--- config.mk ---
export PLATFORM = asap7
export DESIGN_NAME = simon_encrypt_ctrl
export DESIGN_NICKNAME = d
export VERILOG_FILES = /design/src/rtl/simon_pkg.sv /design/src/rtl/leftCircShift.sv /design/src/rtl/simon_round_fn.sv /design/src/rtl/simon_encrypt_ctrl.sv
export SDC_FILE = /design/constraint.sdc
export NUM_CORES = 1
export LEC_CHECK = 0
export ABC_AREA = 1
export BUFFER_PORTS_ARGS = -buffer_cell BUFx2_ASAP7_75t_R
export CAP_MARGIN = 15
export CORE_MARGIN = 1
export CORE_UTILIZATION = 55
export CORNER = BC
export CTS_CLUSTER_DIAMETER = 25
export CTS_CLUSTER_SIZE = 40
export DETAILED_ROUTE_END_ITERATION = 8
export GPL_ROUTABILITY_DRIVEN = 0
export PLACE_DENSITY = 0.8
export SLEW_MARGIN = 10
export SYNTH_ARGS = -nofsm -noshare
export SYNTH_HDL_FRONTEND = slang
export SYNTH_SLANG_ARGS = --single-unit
--- constraint.sdc ---
# times in ps, capacitances in fF
create_clock -name clk -period 261 [get_ports clk]
set_input_delay 52.2 -clock clk [delete_from_list [all_inputs] [get_ports clk]]
set_output_delay 52.2 -clock clk [all_outputs]
set_load 2 [all_outputs]
--- src/rtl/simon_pkg.sv ---
// Shared SIMON32/64 definitions: word width, round constants and the controller state type.
package simon_pkg;

   localparam int WORD_W = 16;
   localparam logic [WORD_W-1:0] C = 16'h0003;

   typedef enum logic [1:0] {IDLE, ROUND, DONE} simonState_t;

   function automatic logic [61:0] reverseZ(input logic [61:0] v);
      logic [61:0] res;
      for (int i = 0; i < 62; i++) res[i] = v[61-i];
      return res;
   endfunction

   // Written as published (element 0 leftmost), stored with element i at bit i.
   localparam logic [61:0] Z0 =
      reverseZ(62'b11111010001001010110000111001101111101000100101011000011100110);

endpackage

--- src/rtl/leftCircShift.sv ---
// Fixed-amount left circular rotate; pure wiring.
module leftCircShift #(
   parameter int WIDTH = 16,
   parameter int SHIFT = 1
) (
   input  logic [WIDTH-1:0] dataIn,
   output logic [WIDTH-1:0] dataOut
);

   assign dataOut = {dataIn[WIDTH-1-SHIFT:0], dataIn[WIDTH-1:WIDTH-SHIFT]};

endmodule

--- src/rtl/simon_round_fn.sv ---
// One SIMON32/64 Feistel round plus the matching key-schedule step, purely combinational.
module simon_round_fn
   import simon_pkg::*;
(
   input  logic [WORD_W-1:0] x,
   input  logic [WORD_W-1:0] y,
   input  logic [WORD_W-1:0] k0,
   input  logic [WORD_W-1:0] k1,
   input  logic [WORD_W-1:0] k3,
   input  logic              zBit,
   output logic [WORD_W-1:0] xNext,
   output logic [WORD_W-1:0] kNew
);

   logic [WORD_W-1:0] s1, s2, s8, fx, tmpA, tmpB;

   leftCircShift #(.WIDTH(WORD_W), .SHIFT(1)) uRot1 (.dataIn(x), .dataOut(s1));
   leftCircShift #(.WIDTH(WORD_W), .SHIFT(2)) uRot2 (.dataIn(x), .dataOut(s2));
   leftCircShift #(.WIDTH(WORD_W), .SHIFT(8)) uRot8 (.dataIn(x), .dataOut(s8));

   assign fx    = (s1 & s8) ^ s2;
   assign xNext = y ^ fx ^ k0;

   // k2 does not feed the m=4 schedule; it only shifts through the register file.
   assign tmpA = {k3[2:0], k3[WORD_W-1:3]} ^ k1;
   assign tmpB = tmpA ^ {tmpA[0], tmpA[WORD_W-1:1]};
   assign kNew = ~k0 ^ tmpB ^ {{(WORD_W-1){1'b0}}, zBit} ^ C;

endmodule

--- src/rtl/simon_encrypt_ctrl.sv ---
// Iterative SIMON32/64 encryption: one round per clock, round keys generated on the fly.
module simon_encrypt_ctrl #(
   parameter int WORD_W = 16,
   parameter int ROUNDS = 32
) (
   input  logic                    clk,
   input  logic                    rst_n,
   input  logic                    in_valid,
   output logic                    in_ready,
   input  logic [WORD_W-1:0]       pt_x,
   input  logic [WORD_W-1:0]       pt_y,
   input  logic [63:0]             key,
   output logic                    out_valid,
   input  logic                    out_ready,
   output logic [WORD_W-1:0]       ct_x,
   output logic [WORD_W-1:0]       ct_y,
   output logic                    busy,
   output logic [5:0]              round_idx,
   output simon_pkg::simonState_t  stateDbg
);
   import simon_pkg::*;

   // Handshakes: a transfer occurs on a rising edge where valid and ready are both high;
   // valid/data are held by the producer until then, and ready never depends on valid.

   localparam logic [5:0] LAST = 6'(ROUNDS - 1);

   simonState_t       state;
   logic [WORD_W-1:0] xReg, yReg, xNext, kNew;
   logic [WORD_W-1:0] kReg [4];
   logic [5:0]        r;

   simon_round_fn uRound (
      .x    (xReg),
      .y    (yReg),
      .k0   (kReg[0]),
      .k1   (kReg[1]),
      .k3   (kReg[3]),
      .zBit (Z0[r]),
      .xNext(xNext),
      .kNew (kNew)
   );

   always_ff @(posedge clk or negedge rst_n) begin
      if (!rst_n) begin
         state     <= IDLE;
         xReg      <= '0;
         yReg      <= '0;
         for (int i = 0; i < 4; i++) kReg[i] <= '0;
         r         <= '0;
         in_ready  <= 1'b1;
         out_valid <= 1'b0;
         busy      <= 1'b0;
      end else begin
         case (state)
            IDLE: begin
               if (in_valid) begin
                  xReg <= pt_x;
                  yReg <= pt_y;
                  for (int i = 0; i < 4; i++) kReg[i] <= key[i*WORD_W +: WORD_W];
                  r        <= '0;
                  state    <= ROUND;
                  in_ready <= 1'b0;
                  busy     <= 1'b1;
               end
            end
            ROUND: begin
               xReg    <= xNext;
               yReg    <= xReg;
               kReg[0] <= kReg[1];
               kReg[1] <= kReg[2];
               kReg[2] <= kReg[3];
               kReg[3] <= kNew;
               // r returns to 0 so round_idx reads 0 while the result is held.
               if (r == LAST) begin
                  r         <= '0;
                  state     <= DONE;
                  busy      <= 1'b0;
                  out_valid <= 1'b1;
               end else begin
                  r <= r + 6'd1;
               end
            end
            DONE: begin
               if (out_ready) begin
                  state     <= IDLE;
                  out_valid <= 1'b0;
                  in_ready  <= 1'b1;
               end
            end
            default: begin
               state     <= IDLE;
               r         <= '0;
               in_ready  <= 1'b1;
               out_valid <= 1'b0;
               busy      <= 1'b0;
            end
         endcase
      end
   end

   assign ct_x      = xReg;
   assign ct_y      = yReg;
   assign round_idx = r;
   assign stateDbg  = state;

endmodule

* Yosys cells after proc, flatten, opt, wreduce, memory -nomap -nowiden *
Memory sizes are Yosys's and may differ from the RTL's.
Index checks and enable logic that the tools add are counted.

cells by class
  add/subtract/negate cells = 1
  $lt $le $gt $ge = 1
  eq/ne operators = 6
  muxes and demuxes = 23
  bitwise gates (word level) = 13
  reduce and logical (&&, ||, !) cells = 8

operators by type and width
  cell                                                         count
  one-hot mux 64 bit (2 select lines)                          1
  XOR 16 bit                                                   6
  two-way mux 64 bit                                           1
  one-hot mux 16 bit (2 select lines)                          2
  two-way mux 16 bit                                           2
  one-hot mux 6 bit (3 select lines)                           1
  bitwise AND 16 bit                                           1
  NOT 16 bit                                                   1
  XOR 16 x 1 -> 16 bit                                         1
  two-way mux 6 bit                                            2
  AND reduction 3 bit                                          4
  one-hot mux 1 bit (3 select lines)                           3
  less-than comparator 6 x 7 -> 1 bit (second input constant)  1
  two-way mux 1 bit                                            7
  adder 6 x 1 -> 6 bit (second input constant)                 1
  equality test 6 x 5 -> 1 bit (second input constant)         1
  two-way mux 2 bit                                            3
  != test 2 bit (second input constant)                        3
  one-hot mux 2 bit (3 select lines)                           1
  AND reduction 2 bit                                          2
  NOT 1 bit                                                    3
  equality test 2 x 1 -> 1 bit (second input constant)         1
  equality test 2 bit (second input constant)                  1
  logical NOT 2 bit                                            1
  2 further kinds                                              2

word-level totals
  bits in registers = 107
  memory bits (read-only) = 64
  input port bits = 100
  output and inout port bits = 43
  word-level logic and storage cells = 64
  memories kept = 1

memory list
  name              words  width  rd ports  clocked after memory_dff  write ports  line                      source
  (name not given)  64     1      1         0                         0            simon_encrypt_ctrl.sv:39  .zBit (Z0[r]),

* Longest topological paths before layout *
Gate-level depths: netlist of the first run.

  depth after elaboration = 6
  depth in mapped cells = 11
  gate-level depth less buffers = 10

* Modules after synthesis *
Synthesis of the first run repeated with hierarchy kept, for this count alone.

unflattened totals
  cells, all modules = 854
  area total of the unflattened synthesis = 111.697 µm²

by module, submodules not included
  module              instances  cells an instance  area each (µm²)  sequential area each (µm²)
  simon_encrypt_ctrl  1          692                90.513           40.562
  simon_round_fn      1          114                17.686           0.000
  leftCircShift       3          16                 1.166            0.000

* Worst setup path after synthesis of the first run *
No wires, ideal clock.

  path type = reg2reg
  start = reg state[1] (netlist: stateDbg[1])
  end = reg kReg[17] in the netlist's numbering
  setup time = 15.2 ps
  arrival = 177.9 ps
  required time = 245.8 ps
  slack = 67.9 ps
  stages on the path, launching flop included = 10
  buffers on the path = 3
  period minus slack after synthesis = 193.1 ps
  path through = DFFASRHQNx1 BUFx6f AND2x4 INVx2 OR2x2 AND2x4 BUFx6f BUFx4f OA211x2 AOI21x1

on the way
  word-level cells in the longest chain between the ends = 3
  elaborated cells on any way between the ends = 6
  those cells by class = 2 x eq/ne; 1 x mux; 3 x reduce/logical

RTL lines
  what                                                                  line                      source
  start, declared                                                       simon_encrypt_ctrl.sv:28  simonState_t state;
  start signal, assigned                                                simon_encrypt_ctrl.sv:46  state <= IDLE;
  start signal, assigned                                                simon_encrypt_ctrl.sv:62  state <= ROUND;
  start signal, assigned                                                simon_encrypt_ctrl.sv:77  state <= DONE;
  equality test 2 x 1 -> 1 bit or logical NOT 2 bit (tied branches)     simon_encrypt_ctrl.sv:55  case (state)
  nonzero test 2 bit (no source line) or != test 2 bit (tied branches)  n/a
  AND reduction 2 bit (no source line)                                  n/a
  end, declared                                                         simon_encrypt_ctrl.sv:30  logic [WORD_W-1:0] kReg [4];

Several ways; a longest one is shown, not always the timed one.
A chain may end at the register's enable or synchronous reset.

* Worst setup path in the final report of the first run *
  start = reg r[2] (netlist: round_idx[2])
  end = out round_idx[2]

RTL lines
  what                    line                      source
  start, declared         simon_encrypt_ctrl.sv:31  logic [5:0] r;
  start signal, assigned  simon_encrypt_ctrl.sv:81  r <= r + 6'd1;
  end, declared           simon_encrypt_ctrl.sv:18  output logic [5:0] round_idx,

No word-level cell between the ends.

==> results of run 1 <==
routing by layer:
metal | vias to the layer above | routed length, um
M4 | 81 | 244
M6 | 0 | 0
M3 | 494 | 1000
M7 | - | 0
M5 | 0 | 80
M1 | 2724 | -
M2 | 4073 | 833
sequential cells by signal, summed over array words and instances (netlist names):
| name | flops |
|---|---|
| kReg | 64 |
| stateDbg | 2 |
| busy | 1 |
| in_ready | 1 |
| ct_y | 16 |
| out_valid | 1 |
| ct_x | 16 |
| round_idx | 6 |
stage by stage:
stage / setup WS, ps / cell area (sq um)
2_1_floorplan: 67.9 / 107
3_3_place_gp: 38.8 / 119
3_5_place_dp: 38.5 / 119
4_1_cts: 27.1 / 121
5_1_grt: 20.7 / 121
6_report: 27.5 / 121
logic make-up after synthesis:
group | synth area share, %
compound gates | 26.2
simple gates | 13.5
buf+inv | 7.19
flops | 39.6
xor+xnor | 13.5
other cells | 0.0427
how the worst max path moves through the flow:
stage / to / slack (ps) / cells past startpoint
detailed placement: ct_x[5]$_DFFE_PN0P_ / 39 / 6
floorplan: kReg[17]$_DFFE_PN0P_ / 68 / 9
global route: round_idx[2] / 21 / 2
global placement: ct_x[5]$_DFFE_PN0P_ / 39 / 6
CTS: round_idx[2] / 27 / 2
finish: round_idx[2] / 27 / 2
cell usage in the layout (no fill, tap or decap), drive strengths merged, types with 34 or more instances in the layout:
cell type and n:
BUF 178, DFFASRHQN 107, TIEHI 107, NAND2 89
INV 75, AO21 64, XOR2 52, OA21 48
NOR2 48, OA211 44, XNOR2 34
layout make-up:
class / count / area [sq um] / area share [%]
Clock buffer: 13 / 1.63 / 1.35
Clock inverter: 1 / 0.0729 / 0.0604
Inverter: 74 / 3.32 / 2.75
Multi-Input combinational cell: 486 / 54.5 / 45.1
Sequential cell: 107 / 40.6 / 33.6
Tap cell: 100 / 2.92 / 2.41
Tie cell: 107 / 4.68 / 3.87
Timing Repair Buffer: 165 / 13.1 / 10.9
critical path, delay by kind of cell, from the launching register on:
kind,cells,cell delay [ps]
DFF,1,76
buffers and inverters,2,54
where the power goes:
group | leakage, nW | switching [mW] | internal (mW)
Sequential | 12.3 | 0.000758 | 0.432
Clock | 1.39 | 0.196 | 0.159
Combinational | 53.7 | 0.0933 | 0.0900
==> summary.md, run 1 <==
The run finished with clean final reports. After detailed routing, the number of remaining DRC violations is 0. Maximum number of pins on one net before global-route repair: 48. The net count of the finished layout is 1050, and the initial detailed-routing violation count is 223.

The clock passes through at most 2 buffers. Setup violations remaining at the end of the flow were counted as 0. Gates resized during post-CTS repair numbered 0. The number of buffers added by the clock tree synthesis step is 9, and the area of the placeable core is 184 sq um.

Detailed-route vias per instance: 7.00. The worst setup path is launched from a flop. For the worst flop-to-flop path, the logic depth is 8. The logs give 55.8% for the initial cell density of the core and 3.42 mm for the first-pass GRT wire length. Once placement completed, the tool counted placed cells totaling 1039. The number of I/O port buffers was 142. The critical path goes through INVx1 > BUFx2.

Count of standard-cell rows: 50. The detailed placement HPWL was 1.67 mm. The logs give 1053 for the final cell count without fillers and 27.0% for the M2 routing resource usage after global routing. The number of setup buffers added after CTS is 0. The critical path in this run is classified as flop to output pin. The tools report the startpoint of the lowest-slack register-to-register path as stateDbg[1]$_DFFE_PN0P_. The beginning of the critical path was round_idx[2]$_DFFE_PN0P_. The cell leakage power came out at 67.4 nW. The detailed-router iteration count before antenna repair is 4. The logs give 245 sq um for the die footprint and 0 for the number of max-cap violations.

The number of max-slew violations in the final report was 0; the post-synthesis sequential area ratio was 39.6%. The area growth from synthesis to final layout works out to 17.9%. In the final layout, the share of cells above drive strength 1 is 38.6%. After synthesis the netlist holds a flip-flop and latch count of 107.

Clock tree synthesis found a total of 107 sinks. After synthesis, the netlist uses 29 different library cells. For the final-layout fill cell count, the log shows 1011. After global routing, the most crowded layer is M2.

Most common flop cell mapped by yosys: DFFASRHQNx1_ASAP7_75t_R. TritonCTS built the clock tree. A synthesized cell averages 0.143 sq um. Adding up every negative setup slack in the final design gives 0 ps. From bottom edge to top edge, the die measures 15.6 um. The largest single stage delay on the critical path is 76 ps. Clock-pin slew was measured on the worst setup and hold paths at 22 ps. The peak clock frequency supported by timing is 4.28 GHz, and the total congestion overflow after global routing is 0. For the pin with the worst max-slew slack, the measured transition is 95.3 ps. The endpoint identified for the worst register-to-register timing path is kReg[22]$_DFFE_PN0P_. The tools report the global router's overall resource usage as 10.9%. The run gives 0.00284 V as the worst-case vdd ir drop. The insertion delay to the later sink of the worst-skew pair was 51 ps. By count the netlist is led by DFFASRHQNx1_ASAP7_75t_R, NAND2x1_ASAP7_75t_R, INVx1_ASAP7_75t_R, AO21x1_ASAP7_75t_R, XOR2x2_ASAP7_75t_R. Total number of yosys warnings: 1.

Worst min-delay path category: primary input to async pin. The tools report the number of global-route vias before repair as 6702. The logs give 20.6% for the M3 routing resource usage after global routing and 102 sq um for the synthesized area. The element type at the critical path end was an output pin.

STA puts the critical path data arrival time at 181 ps. The proportion of synthesized flip-flops having asynchronous set or reset is 100%. The minimum clock period was 234 ps.

The H-tree was split into 3 levels. In the global route stage, M4 resource usage came out at 2.69%. Dividing the detail-routed wire length by the instance count gives 2.05 um. The library cell with the highest instance count after synthesis was DFFASRHQNx1_ASAP7_75t_R. Counting every instance in the synthesized netlist gives 715. At the worst endpoint, the required time is 209 ps. The synthesized design spends more area on one cell type than any other, namely DFFASRHQNx1_ASAP7_75t_R.

The detail route stage leaves a number of antenna-violating nets equal to 0. For flop-to-flop paths, the worst setup slack is 32 ps. The final layout contains routed wiring with a total length of 2.16 mm. Detailed routing inserted a total of 7372 vias.

Clock tree synthesis selected as its root buffer the cell BUFx4_ASAP7_75t_R. After synthesis, the cell types taking the most area are DFFASRHQNx1_ASAP7_75t_R, XOR2x2_ASAP7_75t_R, NAND2x1_ASAP7_75t_R. The portion of synthesized cell area occupied by the leading cell type came out at 39.6%. The number of antenna diodes in the final layout is 0. In this run the horizontal extent of the chip is 15.6 um.

For the post-route clock skew, the log shows 4.19 ps. Setup repair after global routing left no endpoint under its margin. In this run the worst path has a maximum fanout of 10.

Once layout is complete, the utilization of the core stands at 65.8%. After layout, the design draws a total of 0.971 mW. The count of endpoints failing hold in the final timing report is 0.

The cell type of the slowest stage on the worst timing path is DFFASRHQNx1_ASAP7_75t_R. The number of top-level pins was 143; the final period utilization was 89.5%. After clock tree synthesis, the flow added hold-fix buffers numbering 0.

The tools report the post-route worst hold slack as 13.3 ps. Power spread over the standard cell area amounts to 8040 nW/um^2. Headroom to the max-slew limit came out at 70.2%.
(Power assumes the default switching activity.)
==> run 2: changes to the inputs <==
- RECOVER_POWER: unset -> 25
==> run 2 against run 1 <==
Register-to-register slack worse by 2 ps. Combinational power barely moved. Core utilization decreased by 0.087 points. Non-clock buffer count stayed put. Critical endpoint unchanged. Critical path type unchanged.
==> summary.md, run 2 (synthesized netlist as in run 1, its figures left out) <==
The flow ran to the end, and the final reports show no timing, DRC or antenna violations. The run gives 1053 (unchanged) as the final cell count without fillers. The logs give 243 um (was 244 um) for the amount of wire on M4 after detailed routing and 1050 (unchanged) for the net count of the finished layout. For the proportion of power drawn by the clock network, the log shows 36.5% (about the same). The total power density per cell area came out at 8040 nW/um^2 (about the same). The logs give 1039 (unchanged) for the number of instances in the placed design and 65.7% (was 65.8%) for the utilization of the core after routing.

The clock transition time at the flip-flop clock pins of the worst setup and hold paths is 22 ps (about the same). Critical path required time: 209 ps (about the same). The first-pass GRT wire length came out at 3.42 mm (unchanged).

The detailed-route vias per instance came out at 7.00 (about the same). The number of global-route vias before repair came out at 6702 (unchanged). The fraction of layout instances using a drive strength above 1 was 38.6% (unchanged). The detailed placement HPWL was 1.67 mm (unchanged); the combinational share of power was 18.8% (was 18.9%). Placed cell area: 119 sq um (unchanged).

The insertion delay to the later sink of the worst-skew pair was 51 ps (about the same). Ordered cell list for the critical path: INVx1 > BUFx2 (unchanged). Worst min-delay path category: primary input to async pin (unchanged).

The post-route M2 wirelength is 834 um (was 833 um), and the delay of the slowest cell on the worst path is 76 ps (about the same). The total via count after detailed routing was 7375 (was 7372); the actual slew at the worst max-slew pin was 94.5 ps (was 95.3 ps). The tools report the wire length after detailed routing as 2.16 mm (about the same).

The max-slew headroom at the worst pin came out at 70.5% (was 70.2%). The number of buffers added by the clock tree synthesis step is 9 (unchanged). The register bank with the most flops was kReg (unchanged). The type of the setup path with the least slack was flop to output pin (unchanged). Final period utilization: 89.4% (was 89.5%). Area growth from synthesis to final layout: 17.7% (was 17.9%).

The setup fix buffers added after clock tree synthesis came out at 0 (unchanged). The worst-case vdd ir drop is 0.00284 V (about the same). The vertical die dimension is 15.6 um (unchanged).

Setup repair after global routing left no endpoint under its margin. Total buffers and inverters traversed by the critical path: 2 (unchanged). Arrival time at the worst endpoint: 181 ps (about the same). Setup total negative slack: 0 ps (unchanged).

The cell family contributing the most delay on the critical path is flip-flops (unchanged). The buffer levels on the longest clock path came out at 2 (unchanged). Detailed-router iteration count before antenna repair: 4 (unchanged). Number of diodes: 0 (unchanged).

The area of the placeable core is 184 sq um (unchanged), and the M3 wirelength from detailed routing is 1.00 mm (about the same). The maximum number of pins on one net before global-route repair is 48 (unchanged), and the sequential share of power is 44.7% (was 44.6%). For the cell-internal power, the log shows 0.680 mW (was 0.681 mW).

The largest fanout on the critical path is 10 (unchanged). The number of flip-flops under the largest register name was 64 (unchanged). The worst path setup slack after routing came out at 27.6 ps (was 27.5 ps). TritonCTS built the clock tree. Post-route clock skew: 4.17 ps (was 4.19 ps). Number of max-slew violations in the final report: 0 (unchanged). Post-detailed-route wirelength per cell: 2.05 um (about the same). The power spent charging and discharging nets was 0.290 mW (about the same); the count of endpoints failing hold in the final timing report was 0 (unchanged). The global router's overall resource usage was 10.9% (unchanged). The leading cell type in the layout, fill and taps excluded was BUFx2_ASAP7_75t_R (unchanged). The width of the die was 15.6 um (unchanged); the cell leakage power was 67.2 nW (was 67.4 nW).

The cell type of the slowest stage on the worst timing path is DFFASRHQNx1_ASAP7_75t_R (unchanged). The element type at the critical path end was an output pin (unchanged). The die footprint was 245 sq um (unchanged). The logs give 0 (unchanged) for the number of instances resized during post-cts repair and 143 (unchanged) for the number of top-level pins.

For the number of H-tree levels, the log shows 3 (unchanged). The tools report the number of sinks handled by clock tree synthesis as 107 (unchanged). The master cell of the clock root buffer is BUFx4_ASAP7_75t_R (unchanged). The logs give 0 (unchanged) for the number of DRC violations after detailed routing and 1016 (was 1011) for the final-layout fill cell count. The switching part of the total power is 29.9% (was 29.8%).

The tools report the total setup violations reported at the end of the flow as 0 (unchanged). The finished layout cell area is 121 sq um (about the same), and the minimum clock period is 233 ps (was 234 ps). The sort of element at the start of the critical path is a flop (unchanged). The post-placement setup slack came out at 38.5 ps (unchanged).

The initial detailed-routing violation count is 225 (was 223). Most frequent cells in the layout: BUFx2_ASAP7_75t_R, DFFASRHQNx1_ASAP7_75t_R, TIEHIx1_ASAP7_75t_R (unchanged). Initial cell density of the core: 55.8% (unchanged). The run gives 0 (unchanged) as the number of nets with antenna violations after routing.

Number of I/O port buffers: 142 (unchanged). Count of standard-cell rows: 50 (unchanged). The number of max-cap violations is 0 (unchanged). For the peak clock frequency supported by timing, the log shows 4.28 GHz (about the same). Hold buffer count at cts: 0 (unchanged). The run gives 0 (unchanged) as the total congestion overflow after global routing.
## run 2: layout make-up
cell class	instances	area [sq um]	share of cell area (%)
clock buffers	13	1.63	1.35
clock inverters	1	0.0729	0.0604
inverters	74	3.32	2.76
multi-input cells	486	54.5	45.2
flip-flops and latches	107	40.6	33.6
well taps	100	2.92	2.42
tie cells	107	4.68	3.88
repair buffers	165	13.0	10.7
## run 2: path summary, 6_finish.rpt
| kind | from | end | slack (ps) | cells past startpoint |
|---|---|---|---|---|
| max | round_idx[2]$_DFFE_PN0P_ | round_idx[2] | 28 | 2 |
| min reg2reg | in_ready$_DFFE_PN1P_ | in_ready$_DFFE_PN1P_ | 39 | 1 |
| max reg2reg | stateDbg[1]$_DFFE_PN0P_ | kReg[22]$_DFFE_PN0P_ | 30 | 8 |
| min in group clk | key[51] | kReg[3]$_DFFE_PN0P_ | 14 | 3 |
| min | rst_n | ct_x[13]$_DFFE_PN0P_ | 12 | 1 |
| max in group asynchronous | rst_n | kReg[22]$_DFFE_PN0P_ | 170 | 2 |
## run 2: stage by stage
stage	hold slack, ps	total power [mW]
after global placement	39.3	0.628
after CTS	11.3	0.973
after detailed placement	39.5	0.629
after floorplan	26.4	0.571
final	12.3	0.970
after global routing	10.0	0.998
## run 2: power groups by stage
stage | logic (mW) | registers [mW] | clock network (mW)
final | 0.182 | 0.433 | 0.354
after global routing | 0.192 | 0.433 | 0.373
after CTS | 0.183 | 0.433 | 0.357
after detailed placement | 0.182 | 0.447 | 0
after global placement | 0.181 | 0.447 | 0
after floorplan | 0.124 | 0.447 | 0
## run 2: metal layers
layer  global-route usage [%]  part of all wire (%)  vias up
M7                          0                     0        -
M1                          -                     -     2724
M3                       20.6                    46      490
M6                          0                     0        0
M4                       2.69                    11       78
M2                       27.0                    39     4083
M5                       3.20                   3.6        0
